**src/rtl/blood_match_scanner.sv**
```systemverilog
// blood_match_scanner: registered donor inventory with a sequential first-compatible-unit matcher
module blood_match_scanner #(
    parameter int DEPTH       = 8,
    parameter int IDX_W       = $clog2(DEPTH),
    parameter bit EXACT_FIRST = 1'b1,
    parameter bit CONSUME     = 1'b1
) (
    input  logic             clk,
    input  logic             rst_n,
    input  logic             wr_en,
    input  logic [IDX_W-1:0] wr_idx,
    input  logic             wr_vld,
    input  logic             wr_a,
    input  logic             wr_b,
    input  logic             wr_rh,
    input  logic             req_valid,
    output logic             req_ready,
    input  logic             req_a,
    input  logic             req_b,
    input  logic             req_rh,
    output logic             rsp_valid,
    input  logic             rsp_ready,
    output logic             rsp_found,
    output logic [IDX_W-1:0] rsp_idx,
    output logic             rsp_exact,
    output logic [IDX_W:0]   inv_count
);
    typedef enum logic [1:0] {IDLE, SCAN, DONE} state_t;
    state_t state, state_nxt;
    logic [DEPTH-1:0] ent_vld, ent_a, ent_b, ent_rh;
    logic [IDX_W-1:0] idx;
    logic pass, pa, pb, prh;
    logic cur_exact, cur_compat, hit, last, clr;
    always_comb begin
        cur_exact  = ent_vld[idx] & (ent_a[idx] == pa) & (ent_b[idx] == pb) & (ent_rh[idx] == prh);
        cur_compat = ent_vld[idx] & (!ent_a[idx] | pa) & (!ent_b[idx] | pb) & (!ent_rh[idx] | prh);
        hit        = pass ? cur_compat : cur_exact;
        last       = idx == IDX_W'(DEPTH - 1);
        clr        = CONSUME && state == DONE && rsp_ready && rsp_found;
    end
    always_comb begin
        inv_count = '0;
        for (int i = 0; i < DEPTH; i++) inv_count = inv_count + (IDX_W+1)'(ent_vld[i]);
    end
    always_ff @(posedge clk or negedge rst_n) begin
        if (!rst_n) state <= IDLE;
        else        state <= state_nxt;
    end
    always_comb begin
        state_nxt = state;
        case (state)
            IDLE:    state_nxt = req_valid ? SCAN : IDLE;
            SCAN:    state_nxt = (hit || (last && pass)) ? DONE : SCAN;
            DONE:    state_nxt = rsp_ready ? IDLE : DONE;
            default: state_nxt = IDLE;
        endcase
    end
    always_comb begin
        req_ready = state == IDLE;
        rsp_valid = state == DONE;
    end
    always_ff @(posedge clk or negedge rst_n) begin
        if (!rst_n) begin
            idx       <= '0;
            pass      <= 1'b0;
            pa        <= 1'b0;
            pb        <= 1'b0;
            prh       <= 1'b0;
            rsp_found <= 1'b0;
            rsp_idx   <= '0;
            rsp_exact <= 1'b0;
        end else if (state == IDLE && req_valid) begin
            pa   <= req_a;
            pb   <= req_b;
            prh  <= req_rh;
            idx  <= '0;
            pass <= !EXACT_FIRST;
        end else if (state == SCAN) begin
            if (hit) begin
                rsp_found <= 1'b1;
                rsp_idx   <= idx;
                rsp_exact <= !pass;
            end else if (last && pass) begin
                rsp_found <= 1'b0;
                rsp_idx   <= '0;
                rsp_exact <= 1'b0;
            end else if (last) begin
                pass <= 1'b1;
                idx  <= '0;
            end else begin
                idx <= idx + 1'b1;
            end
        end else if (state == DONE && rsp_ready) begin
            rsp_found <= 1'b0;
            rsp_idx   <= '0;
            rsp_exact <= 1'b0;
        end
    end
    // a write in the same cycle as a consume clear lands last and therefore wins
    always_ff @(posedge clk or negedge rst_n) begin
        if (!rst_n) begin
            ent_vld <= '0;
            ent_a   <= '0;
            ent_b   <= '0;
            ent_rh  <= '0;
        end else begin
            for (int i = 0; i < DEPTH; i++) begin
                if (clr && rsp_idx == IDX_W'(i)) ent_vld[i] <= 1'b0;
                if (wr_en && wr_idx == IDX_W'(i)) begin
                    ent_vld[i] <= wr_vld;
                    ent_a[i]   <= wr_a;
                    ent_b[i]   <= wr_b;
                    ent_rh[i]  <= wr_rh;
                end
            end
        end
    end
endmodule

```
**config.mk**
```make
export PLATFORM = asap7
export DESIGN_NAME = blood_match_scanner
export DESIGN_NICKNAME = d
export VERILOG_FILES = /design/src/rtl/blood_match_scanner.sv
export SDC_FILE = /design/constraint.sdc
export NUM_CORES = 1
export LEC_CHECK = 0
export BUFFER_PORTS_ARGS = -buffer_cell BUFx4_ASAP7_75t_R
export CORE_UTILIZATION = 39
export CORNER = TC
export CTS_CLUSTER_SIZE = 40
export DETAILED_ROUTE_END_ITERATION = 7
export PLACE_DENSITY = 0.66
export RECOVER_POWER = 25
export SLEW_MARGIN = 0
export SYNTH_ARGS = -nofsm -noshare
export SYNTH_HDL_FRONTEND = slang
export SYNTH_SLANG_ARGS = --single-unit
```
**constraint.sdc**
```tcl
# times in ps, capacitances in fF
create_clock -name clk -period 500 [get_ports clk]
set_input_delay 25 -clock clk [delete_from_list [all_inputs] [get_ports clk]]
set_output_delay 25 -clock clk [all_outputs]
set_load 2 [all_outputs]
```
; After elaboration in Yosys (flattened, before gate mapping)
; Index checks and enable logic that the tools add are counted.
[totals]
out_inout_bits = 11
elab_cells = 174
register_bits = 46
inputBits = 15
[classes]
n_reduce_logical = 42
mux = 49
bitwise_logic = 10
addsub = 8
magnitude_cmp = 1
n_eq_ne = 23
[op_table]
columns = op, n
row1 = two-way mux 1 bit, 33
row2 = == test 3 bit (second input constant), 9
row3 = two-way mux 3 bit, 9
row4 = nonzero test 2 bit, 11
row5 = logical AND 1 bit, 20
row6 = adder 4 x 1 -> 4 bit, 4
row7 = binary-select mux 1 bit (select 3 bit), 4
row8 = == test 3 x 2 -> 1 bit (second input constant), 4
row9 = bitwise AND 1 bit, 6
row10 = == test 3 x 1 -> 1 bit (second input constant), 2
row11 = zero test 3 bit, 2
row12 = case mux 2 bit (3 select lines), 1
row13 = AND reduction 3 bit, 2
row14 = adder 3 x 1 -> 4 bit, 1
row15 = zero test 1 bit, 4
row16 = less-than comparator 3 x 4 -> 1 bit (second input constant), 1
row17 = two-way mux 2 bit, 2
row18 = != test 2 x 1 -> 1 bit (second input constant), 2
row19 = AND reduction 4 bit, 1
row20 = adder 2 x 1 -> 3 bit, 1
row21 = adder 3 x 1 -> 3 bit (second input constant), 1
row22 = == test 1 bit, 3
row23 = != test 3 bit (second input constant), 1
row24 = OR 1 bit, 3
row25 = other kinds (6), 6

; Logic depth before layout (Yosys ltp)
; Gate-level depths: netlist of run 1.
[depth]
depth_word = 11
depth_mapped = 11
ltp_nobuf = 8

; Worst setup path after synthesis of run 1
; No wires, ideal clock.
[synth_path]
path_kind = reg2out
from = reg ent_vld[0]
to = out inv_count[2]
stages_incl_launch_ff = 9
required_ps = 475.0
arrival_ps = 397.4
path_slack_ps = 77.6
path_cell_list = DFFASRHQNx1 -> FAx1 -> FAx1 -> INVx1 -> FAx1 -> OR2x2 -> OR3x1 -> NOR2x1 -> AOI211x1
[synth_via]
elab_chain_len = 7
[synth_rtl]
columns = item, line_no
row1 = from (decl), 30  ; logic [DEPTH-1:0] ent_vld, ent_a, ent_b, ent_rh;
row2 = "from (signal, indexed assignment)", 110  ; ent_vld[i] <= wr_vld;
row3 = adder 1 x 1 -> 2 bit, 43  ; for (int i = 0; i < DEPTH; i++) inv_count = inv_count + (IDX_W+1)'(ent_vld[i]);
row4 = adder 2 x 1 -> 3 bit, 43
row5 = adder 3 x 1 -> 4 bit, 43
row6 = adder 4 x 1 -> 4 bit (4 in a row), 43
row7 = to (decl), 26  ; output logic [IDX_W:0] inv_count
; Every way passes these cells.

; Worst setup path after layout of run 1
[layout_path]
from = reg ent_vld[0]
to = out inv_count[1]
; The elaborated chain is that of the path after synthesis.

==> summary.md, run 1 <==
| Metric | Value |
|---|---|
| Combinational share of power | `between 60% and 70%` |
| Peak Freq | `approximately 2100 MHz` |
| Pwr dens | `12580 nW/um^2` |
| Worst-path fanout max | `3` |
| Max-slew violations | `0` |
| Final Hold Fails | `0` |
| Final ANT Viol Nets | `0` |
| Pre-CTS WS | `about 34 ps` |
| Max-Cap Viols | `0` |
| Min cycle time layout | `about 480 ps` |
| Library cells used by synthesis | `40` |
| Core area | `~100 um^2` |
| Drt wl/cell | `approximately 1.7 um` |
| Switching share of power | `approximately two fifths` |
| Synth Register Bits | `46` |
| M3 wire length | `approximately 360 um` |
| Levels on crit path | `8` |
| HPWL after detailed placement | `552.6 um` |
| WL M2 | `323 um` |
| I/O pins | `26` |
| First-pass GRT wire length | `1261 um` |
| Syn_area_per_cell | `approximately 0.14 um^2` |
| Die H | `12.24 um` |
| DR WL M4 | `about 64 um` |
| Max incr delay on CP | `a little under 80 ps` |
| YS warnings | `1` |
| Clk Latency, worst-skew pair | `approximately 58 ps` |
| Final WS setup | `around 19 ps` |
| Top cells by count, synth | `46 x DFFASRHQNx1, 42 x NAND2x1, 28 x AO21x1, 28 x INVx1, 23 x NOR2x1` |
| WL final | `between 700 and 800 um` |
| Worst EP arrival | `456 ps` |
| Die X | `around 12 um` |
| Worst Setup Path Type | `flip-flop to output pin` |
| FP Rows | `37` |
| Share of cells above drive strength 1 | `30.83%` |
| Psw | `between 0.0002 and 0.00025 W` |
| Slew @ Worst Pin | `130.8 ps` |
| Synth Cell Area | `40.91 um^2` |
| All-Layer GR Usage | `under 10%` |
| Post-synth ARST share | `100.0%` |
| Crit Reg-Reg Endpoint | `idx[1]$_DFFE_PN0P_` |
| Total Die Area | `about 150 um^2` |
| Synth top area cells | `DFFASRHQNx1 43%, NAND2x1 9.0%, AO21x1 6.0%, OA21x2 5.0%, NOR2x1 4.9%` |
| Fin crit share | `between 90% and 100%` |
| CTS tree | `built` |
| Routed vias | `approximately 2.8k` |
| Antenna Cells | `0` |
| Detailed-route DRC error count | `0` |
| Iter 0 DRT Violations | `58` |
| Critical Path Start | `ent_vld[0]$_DFFE_PN0P_` |
| Most frequent CP cell | `FAx1` |
| Root Driver | `BUFx2` |
| CTS max path bufs | `2` |
| WP buf/inv | `2` |
| R2R setup slack | `74 ps` |
| GRT overflow | `0` |
| CTS Buf Count | `5` |
| R2R depth | `9` |
| Gpl congestion | `around 0.53` |
| Reg2reg start | `idx[0]$_DFFE_PN0P_` |
| 1st-pass router iterations | `2` |
| CP Capture Point | `inv_count[1]` |
| Status | `complete, no violations` |
| Most frequent cell after synthesis | `DFFASRHQNx1` |
| Final setup viols | `0` |
| Setup_tns | `0 ps` |
| Largest net degree at the start of global routing | `25` |
| CP Launch Type | `flip-flop` |
| Area Growth Syn to Fin | `17.46%` |
| Peak supply drop | `4.353 mV` |
| Critical path's slowest cell | `DFFASRHQNx1` |
| Vias per inst | `~6.4` |
| Clk_skew | `~6.6 ps` |
| P_leak | `30.79 nW` |
| Critical Path, Cell by Cell | `FAx1 -> FAx1 -> INVx1 -> FAx1 -> OR2x2 -> XNOR2x2 -> XNOR2x2 -> BUFx4` |
| Slew margin rel. | `between 50 and 60%` |
| Post-synthesis sequential area ratio | `a little over two fifths` |
| HP Class | `input port to flip-flop` |
| Vias in the first global route | `around 2.6k` |
| Nets | `slightly below 400` |
| Clock slew seen by the registers of the worst setup and hold paths | `42 ps` |
| Top cell type's share of synthesized area | `approximately 43%` |
| Initial Util | `between 40 and 50%` |
| Delay-heaviest family, CP | `adder cells` |
| Critical Path RT | `around 480 ps` |
| Htree depth | `2` |
| Unrepaired setup endpoints after global routing | `no` |
| Clock network power share | `around 8.4%` |
| Worst setup EP type | `output pin` |
| Primary FF master, synth | `DFFASRHQNx1` |
| Port Buffer Count | `25` |
| Sink Count | `46` |
| Synth area leader | `DFFASRHQNx1` |
| Gate Count Post-Synth | `288` |
| Pint | `about 0.00036 W` |
| Share of power burned in registers | `approximately 30%` |
layout make-up:
| class | instances | area (um^2) |
|---|---|---|
| fill | 558 | 53.90 |
| clock inverter | 2 | 0.1604 |
| clock buffer | 6 | 0.4374 |
| multi-input combinational | 195 | 20.12 |
| inverter | 30 | 1.371 |
| tap | 74 | 2.158 |
| timing repair buffer | 48 | 4.359 |
| sequential | 46 | 17.44 |
| tie | 46 | 2.012 |
tightest hold or removal path, stage by stage:
cell,delay [ps]
BUFx2,15
BUFx4,24
AO21x1,20
cell families after synthesis:
family | synth area share, %
other | 0.1069
and+or+nand+nor | 23.66
adders and majority gates | 1.818
AOI/OAI and AO/OA | 22.13
buffers and inverters | 8.090
xor gates and xnor gates | 1.568
DFF | 42.62
per-layer routing:
metal | part of all wire [%] | global-route usage (%)
M2 | 42 | 16.69
M3 | 47 | 12.00
M4 | 8.4 | 1.738
M5 | 1.8 | 1.299
M6 | 0 | 0
M7 | 0 | 0
through the flow:
| stage | power (W) | hold slack [ps] | utilization [%] | instance area [um^2] | instances |
|---|---|---|---|---|---|
| final | 0.0006047 | 6.303 | 47.13 | 48.06 | 447 |
| after global routing | 0.0006283 | 4.002 | 47.13 | 48.06 | 447 |
| after CTS | 0.0005937 | 0.01942 | 46.82 | 47.73 | 443 |
| after detailed placement | 0.0005262 | 51.18 | 44.94 | 45.82 | 418 |
| after global placement | 0.0005226 | 51.91 | 44.94 | 45.82 | 418 |
| after floorplan | 0.0004795 | 3.837 | - | 42.88 | 333 |
what timing repair did:
action / CTS / global route
hold buffers: 12 / 1
endpoints found under the hold margin: 83 / 3
pin swaps: 3 / 5
gates cloned: 0 / 0
setup buffers: 5 / 3
setup endpoints to repair: 3 / 3
resized for setup: 0 / 1
worst min path at each step:
stage	from	slack, ps	end	cells after the start
finish	req_a	6	pa$_DFFE_PN0P_	3
global route	req_rh	4	prh$_DFFE_PN0P_	3
CTS	rst_n	0.02	ent_a[5]$_DFFE_PN0P_	3
detailed placement	rst_n	51	ent_b[2]$_DFFE_PN0P_	1
global placement	rst_n	52	ent_b[1]$_DFFE_PN0P_	1
floorplan	rst_n	4	ent_a[0]$_DFFE_PN0P_	0
registers in the layout, indices dropped and copies added, names as in the netlist:
signal / count
ent_vld: 8
rsp_exact: 1
pb: 1
pass: 1
ent_b: 8
idx: 3
prh: 1
state: 2
rsp_idx: 3
ent_a: 8
pa: 1
ent_rh: 8
rsp_found: 1
power by group through the flow:
stage | sequential [W] | clock [W] | combinational (W)
2_1_floorplan | 0.000170 | 0 | 0.000309
3_3_place_gp | 0.000186 | 0 | 0.000337
3_5_place_dp | 0.000186 | 0 | 0.000341
4_1_cts | 0.000181 | 0.0000513 | 0.000361
5_1_grt | 0.000184 | 0.0000538 | 0.000390
6_report | 0.000181 | 0.0000507 | 0.000373
layout by cell type, fill, tap and decap left out, drive strengths merged:
| cell type | synthesis | layout |
|---|---|---|
| BUF | 16 | 54 |
| DFFASRHQN | 46 | 46 |
| TIEHI | 1 | 46 |
| NAND2 | 43 | 43 |
| INV | 30 | 32 |
| AO21 | 29 | 29 |
| NOR2 | 23 | 23 |
| OA21 | 20 | 20 |
| OA211 | 12 | 12 |
| OR3 | 9 | 9 |
| OAI21 | 9 | 9 |
| AND3 | 9 | 9 |
| AND2 | 7 | 7 |
| AOI211 | 6 | 6 |
| AND4 | 6 | 6 |
| OR2 | 4 | 4 |
| AO33 | 3 | 3 |
| XNOR2 | 3 | 3 |
| FA | 3 | 3 |
| OR4 | 2 | 2 |
| XOR2 | 1 | 1 |
| AO32 | 1 | 1 |
| OA33 | 1 | 1 |
| MAJ | 1 | 1 |
| NAND3 | 1 | 1 |
| AOI21 | 1 | 1 |
| OAI22 | 1 | 1 |
(Power assumes the default switching activity.)
==> run 2, diff against run 1 <==
- CORE_ASPECT_RATIO: default -> 0.9
- clock period: 500 -> 520 ps (I/O delays scaled with it)
==> summary.md, run 2 (same netlist as run 1, synthesis figures left out) <==
| Metric | Value |
|---|---|
| Htree depth | `2 (unchanged)` |
| Total Die Area | `149.9 um^2 (about the same)` |
| WL M2 | `308 um (-4.6%)` |
| Slew margin rel. | `37.32% (-22 points)` |
| CTS Buf Count | `5 (unchanged)` |
| Fin crit share | `between 90 and 100%` |
| WP buf/inv | `2 (unchanged)` |
| Port Buffer Count | `25 (unchanged)` |
| CP Launch Type | `flip-flop` |
| Pwr Total | `0.0005751 W (-4.9%)` |
| Drt wl/cell | `1.786 um (+4.6%)` |
| Hold_sp | `wr_a` |
| Pwr dens | `12220 nW/um^2 (-2.9%)` |
| Worst EP arrival | `470 ps (+14 ps)` |
| Antenna Cells | `0 (unchanged)` |
| Unrepaired setup endpoints after global routing | `no` |
| Setup_tns | `0 ps (unchanged)` |
| Largest net degree at the start of global routing | `47 (+88%)` |
| R2R setup slack | `82 ps (+8 ps)` |
| Sink Count | `46 (unchanged)` |
| Clk Latency, worst-skew pair | `57 ps (about the same)` |
| Die H | `11.72 um (-4.3%)` |
| Peak supply drop | `3.730 mV (-14%)` |
| Worst-path fanout max | `3 (unchanged)` |
| Clk_skew | `3.645 ps (-2.953 ps)` |
| Root Driver | `BUFx4` |
| Worst Setup Path Type | `flip-flop to output pin` |
| 1st-pass router iterations | `3 (+1)` |
| Final setup viols | `0 (unchanged)` |
| Slew @ Worst Pin | `200.6 ps (+69.82 ps)` |
| Critical Path Start | `ent_vld[0]$_DFFE_PN0P_` |
| Commonest cells after routing, fill and taps aside | `46 x DFFASRHQNx1, 46 x TIEHIx1, 42 x NAND2x1` |
| Max-Cap Viols | `0 (unchanged)` |
| Critical path's slowest cell | `DFFASRHQNx1` |
| Final WS setup | `24.14 ps (+4.680 ps)` |
| Max incr delay on CP | `83 ps (+4 ps)` |
| HPWL after detailed placement | `580.9 um (+5.1%)` |
| Pre-CTS WS | `52.70 ps (+19.19 ps)` |
| Gpl congestion | `0.5456 (+3.7%)` |
| Placed Cells incl. Taps | `414 (-0.96%)` |
| Peak Freq | `approximately 2000 MHz` |
| Critical Path RT | `494 ps (+19 ps)` |
| WL final | `766 um (+0.39%)` |
| Max-slew violations | `0 (unchanged)` |
| Status | `complete, no violations` |
| I/O pins | `26 (unchanged)` |
| Die X | `12.80 um (+4.5%)` |
| CTS resizes | `0 (unchanged)` |
| HP Class | `input port to flip-flop` |
| Delay-heaviest family, CP | `adder cells` |
| DR WL M4 | `43 um (-33%)` |
| CTS max path bufs | `2 (unchanged)` |
| Area Growth Syn to Fin | `15.04%` |
| Final Hold Fails | `0 (unchanged)` |
| Share of cells above drive strength 1 | `28.13% (-2.7 points)` |
| Most frequent CP cell | `FAx1` |
| Initial Util | `40.29% (+0.16 points)` |
| FP Rows | `35 (-5.4%)` |
| Iter 0 DRT Violations | `67 (+16%)` |
| Final cell count without fillers | `429 (-4.0%)` |
| Min cycle time layout | `slightly below 500 ps` |
| Worst setup EP type | `output pin` |
| P_leak | `30.01 nW (-2.5%)` |
| M3 wire length | `385 um (+6.9%)` |
| Reg2reg start | `idx[0]$_DFFE_PN0P_` |
| Nets | `377 (-3.3%)` |
| All-Layer GR Usage | `6.499% (+0.036 points)` |
| CTS tree | `built` |
| First-pass GRT wire length | `1264 um (+0.24%)` |
| Vias per inst | `6.450 (+1.4%)` |
| GRT overflow | `0 (unchanged)` |
| Critical Path, Cell by Cell | `FAx1 -> FAx1 -> INVx1 -> FAx1 -> OR2x2 -> XNOR2x2 -> XNOR2x2 -> BUFx4` |
| Detailed-route DRC error count | `0 (unchanged)` |
| Clock slew seen by the registers of the worst setup and hold paths | `25 ps (-17 ps)` |
| Routed vias | `2767 (-2.7%)` |
| Core area | `101.6 um^2 (-0.40%)` |
| Final ANT Viol Nets | `0 (unchanged)` |
| Vias in the first global route | `2617 (+0.65%)` |
==> run 2: final timing paths <==
| check | to | cells past startpoint |
|---|---|---|
| max | inv_count[1] | 8 |
| min | ent_a[7]$_DFFE_PN0P_ | 2 |
| max reg2reg | idx[1]$_DFFE_PN0P_ | 8 |
| min reg2reg | rsp_found$_DFFE_PN0P_ | 1 |
| max in group asynchronous | rsp_idx[2]$_DFFE_PN0P_ | 2 |
| min in group asynchronous | ent_rh[6]$_DFFE_PN0P_ | 2 |
==> run 2: power by group <==
| group | internal, W | switching (W) |
|---|---|---|
| Combinational | 0.000189 | 0.000151 |
| Clock | 0.0000247 | 0.0000325 |
| Sequential | 0.000136 | 0.0000426 |
| Total | 0.000349 | 0.000226 |
==> run 2: final cells by class <==
class / instances / area (um^2)
clock buffer: 6 / 0.6853
multi-input combinational: 195 / 20.12
clock inverter: 1 / 0.07290
fill: 526 / 54.49
inverter: 30 / 1.371
sequential: 46 / 17.44
tap: 70 / 2.041
timing repair buffer: 35 / 3.324
tie: 46 / 2.012
==> run 2: layer usage <==
| layer | vias up | share of wire, % | GRT usage (%) |
|---|---|---|---|
| M7 | - | 0 | 0 |
| M6 | 0 | 0 | 0 |
| M5 | 0 | 3.7 | 1.995 |
| M4 | 27 | 5.6 | 1.168 |
| M3 | 124 | 50 | 13.30 |
| M2 | 1560 | 40 | 15.15 |
| M1 | 1056 | - | - |
==> run 2: per-stage QoR <==
step / hold slack, ps / instance area [um^2] / utilization, %
final: 1.442 / 47.06 / 46.35
after global routing: 0.6170 / 47.06 / 46.35
after CTS: 0.03456 / 47.01 / 46.29
after detailed placement: 53.06 / 45.71 / 45.01
after global placement: 52.39 / 45.71 / 45.01
after floorplan: 4.837 / 42.88 / -
==> run 2: what timing repair did <==
item	CTS	global route
setup endpoints to repair	2	2
endpoints found under the hold margin	50	0
gates cloned	0	0
setup buffers	2	1
hold buffers	5	0
pin swaps	3	1
==> run 3, diff against run 2 <==
--- a/config.mk
+++ b/config.mk
@@ -6,4 +6,5 @@
 export NUM_CORES = 1
 export LEC_CHECK = 0
+export ABC_AREA = 1
 export BUFFER_PORTS_ARGS = -buffer_cell BUFx4_ASAP7_75t_R
 export CORE_ASPECT_RATIO = 0.9
==> constraint.sdc (replaced) <==
# times in ps, capacitances in fF
create_clock -name clk -period 520 [get_ports clk]
set_input_delay 52 -clock clk [delete_from_list [all_inputs] [get_ports clk]]
set_output_delay 52 -clock clk [all_outputs]
set_load 2 [all_outputs]
==> summary.md, run 3 <==
| Metric | Value |
|---|---|
| Status | `complete, no violations` |
| FP Rows | `37 (+5.7%)` |
| Most frequent CP cell | `FAx1` |
| Final ANT Viol Nets | `0 (unchanged)` |
| Commonest cells after routing, fill and taps aside | `55 x NOR2x1, 49 x INVx1, 46 x DFFASRHQNx1, 46 x TIEHIx1, 33 x NAND2x1` |
| Pre-CTS WS | `33.89 ps (-18.81 ps)` |
| Worst setup EP type | `output pin` |
| Cts-stage hold buffer count | `0 (-5)` |
| Final Core Density | `45.62% (-0.72 points)` |
| Library cells used by synthesis | `33 (-18%)` |
| Worst EP arrival | `462 ps (-8 ps)` |
| Share of cells above drive strength 1 | `18.02% (-10 points)` |
| Final setup viols | `0 (unchanged)` |
| Pwr dens | `12290 nW/um^2 (+0.55%)` |
| Sink Count | `46 (unchanged)` |
| Clk_skew | `3.806 ps (+0.1617 ps)` |
| Synth Register Bits | `46 (unchanged)` |
| Synth area leader | `DFFASRHQNx1` |
| Reg area | `17.44 um^2 (unchanged)` |
| Iter 0 DRT Violations | `56 (-16%)` |
| GRT overflow | `0 (unchanged)` |
| Max-Cap Viols | `0 (unchanged)` |
| WL final | `820 um (+7.0%)` |
| Peak supply drop | `4.105 mV (+10%)` |
| Max incr delay on CP | `73 ps (-9 ps)` |
| Htree depth | `2 (unchanged)` |
| Final Hold Fails | `0 (unchanged)` |
| Most frequent cell after synthesis | `NOR2x1` |
| Top cell type's share of synthesized area | `38.57% (-4.1 points)` |
| Worst-path fanout max | `2 (-1)` |
| Pint | `0.0003331 W (-4.5%)` |
| Psw | `0.0002989 W (+32%)` |
| Design area | `51.44 um^2 (+9.3%)` |
| Antenna Cells | `0 (unchanged)` |
| Max-slew violations | `0 (unchanged)` |
| Critical path's slowest cell | `DFFASRHQNx1` |
| Clock slew seen by the registers of the worst setup and hold paths | `26 ps (about the same)` |
| Die X | `13.35 um (+4.3%)` |
| FILL cells | `573 (+8.9%)` |
| Core area | `112.7 um^2 (+11%)` |
| Area Growth Syn to Fin | `13.77%` |
| First-pass GRT wire length | `1343 um (+6.3%)` |
| Critical Path RT | `468 ps (-26 ps)` |
| CTS max path bufs | `2 (unchanged)` |
| Die H | `12.21 um (+4.3%)` |
| Min cycle time layout | `514.2 ps (+18.38 ps)` |
| Nets | `422 (+12%)` |
| HPWL after detailed placement | `612.6 um (+5.5%)` |
| Critical Path Start | `ent_vld[1]$_DFFE_PN0P_` |
| Unrepaired setup endpoints after global routing | `yes` |
| Worst hold margin | `19.13 ps (+17.69 ps)` |
| Switching share of power | `47.29% (+8.0 points)` |
| Total Die Area | `163.0 um^2 (+8.8%)` |
| YS warnings | `1 (unchanged)` |
| Synth top area cells | `DFFASRHQNx1 39%, NOR2x1 11%, OAI21x1 6.4%, NAND2x1 6.4%, INVx1 4.7%` |
| P_leak | `31.82 nW (+6.0%)` |
| Top cells by count, synth | `55 x NOR2x1, 49 x INVx1, 46 x DFFASRHQNx1` |
| HP Class | `input port to flip-flop` |
| Peak Freq | `1945 MHz (-3.6%)` |
| Placed cell areas | `49.97 um^2 (+9.3%)` |
| Combinational share of power | `60.7% (+1.6 points)` |
| Gpl congestion | `0.5462 (+0.11%)` |
| Vias per inst | `6.223 (-3.5%)` |
| CTS Buf Count | `5 (unchanged)` |
| Port Buffer Count | `25 (unchanged)` |
| Share of power burned in registers | `28.6% (-2.4 points)` |
| I/O pins | `26 (unchanged)` |
| Gate Count Post-Synth | `334 (+16%)` |
| Root Driver | `BUFx4` |
| Fin crit share | `98.89% (+3.5 points)` |
| Primary FF master, synth | `DFFASRHQNx1` |
| Post-synthesis sequential area ratio | `38.57% (-4.1 points)` |
| Most common cell after layout, fill and taps aside | `NOR2x1` |
| Vias in the first global route | `2741 (+4.7%)` |
| Clk Latency, worst-skew pair | `58 ps (about the same)` |
| CTS tree | `built` |
| Slew margin rel. | `28.96% (-8.4 points)` |
| Multi-input gate area | `23.02 um^2 (+14%)` |
| Reg2reg start | `idx[0]$_DFFE_PN0P_` |
| Slew @ Worst Pin | `227.3 ps (+26.77 ps)` |
| Detailed-route DRC error count | `0 (unchanged)` |
| Drt wl/cell | `1.712 um (-4.1%)` |
| Clock network power share | `10.7% (+0.7 points)` |
| Syn_area_per_cell | `0.1354 um^2 (-4.7%)` |
| 1st-pass router iterations | `3 (unchanged)` |
| Initial Util | `40.10% (-0.19 points)` |
| R2R setup slack | `115 ps (+33 ps)` |
| Routed vias | `2981 (+7.7%)` |
| Synth Cell Area | `45.21 um^2 (+11%)` |
| Worst Setup Path Type | `flip-flop to output pin` |
| Final WS setup | `5.757 ps (-18.38 ps)` |
| All-Layer GR Usage | `6.525% (+0.025 points)` |
| Post-synth ARST share | `100.0% (unchanged)` |
| CP Launch Type | `flip-flop` |
| Critical Path, Cell by Cell | `FAx1 -> FAx1 -> INVx1 -> FAx1 -> NOR2x1 -> AND4x1 -> NOR2x1 -> AO21x1 -> BUFx4f` |
| Largest net degree at the start of global routing | `47 (unchanged)` |
| Hold_sp | `req_b` |
run 3: per-layer routing:
metal | share of wire (%) | routed length (um) | GRT usage, % | up-vias
M1 | - | - | - | 1148
M2 | 43 | 351 | 16.27 | 1679
M3 | 48 | 392 | 12.41 | 139
M4 | 7.4 | 61 | 1.584 | 15
M5 | 2.0 | 16 | 1.810 | 0
M6 | 0 | 0 | 0 | 0
M7 | 0 | 0 | 0 | -
run 3: cells by family (layout without fill, tap and decap cells):
family / Yosys count / after routing / share of synthesized area (%)
simple gates: 133 / 133 / 29.22
compound gates: 78 / 78 / 18.93
buf+inv: 69 / 95 / 10.42
flops: 46 / 46 / 38.57
xor+xnor: 4 / 4 / 1.419
fa+ha+maj: 3 / 3 / 1.354
other cells: 1 / 46 / 0.09674
run 3: timing repair:
item                                    4_1_cts  5_1_grt
setup buffers                                 5        1
endpoints found under the setup margin        3        2
pin swaps                                     5        3
gates resized for setup                       1        0
cloned                                        0        0
run 3: final timing paths:
check	cells past startpoint	to
setup / recovery	9	inv_count[2]
hold / removal	2	pb$_DFFE_PN0P_
setup reg to reg	13	idx[2]$_DFFE_PN0P_
hold reg to reg	1	rsp_exact$_DFFE_PN0P_
max in group asynchronous	1	rsp_idx[0]$_DFFE_PN0P_
min in group asynchronous	1	prh$_DFFE_PN0P_
run 3: final cells by class:
class | count | area share (%)
Clock buffer | 8 | 1.871
Inverter | 54 | 5.074
Multi-Input combinational cell | 218 | 44.76
Sequential cell | 46 | 33.90
Tap cell | 74 | 4.195
Tie cell | 46 | 3.912
Timing Repair Buffer | 33 | 6.293
run 3: critical path, delay by kind of cell, from the launching register on:
family	cells	cell delay (ps)
AOI/OAI and AO/OA	1	24
adders and majority gates	3	192
buffers and inverters	2	39
DFF	1	73
and+or+nand+nor	3	75
run 3: per-stage QoR:
stage                power, W  TNS, ps  cells
floorplan           0.0005154        0    379
global placement    0.0005544        0    465
detailed placement  0.0005574        0    465
CTS                 0.0006359   -5.919    478
global route        0.0006587   -15.19    479
finish              0.0006321        0    479
run 3: power groups by stage:
stage | Clock [W] | Combinational [W] | Sequential (W)
6_report | 0.0000676 | 0.000384 | 0.000181
5_1_grt | 0.0000719 | 0.000403 | 0.000184
4_1_cts | 0.0000691 | 0.000386 | 0.000181
3_5_place_dp | 0 | 0.000373 | 0.000185
3_3_place_gp | 0 | 0.000370 | 0.000184
2_1_floorplan | 0 | 0.000348 | 0.000167
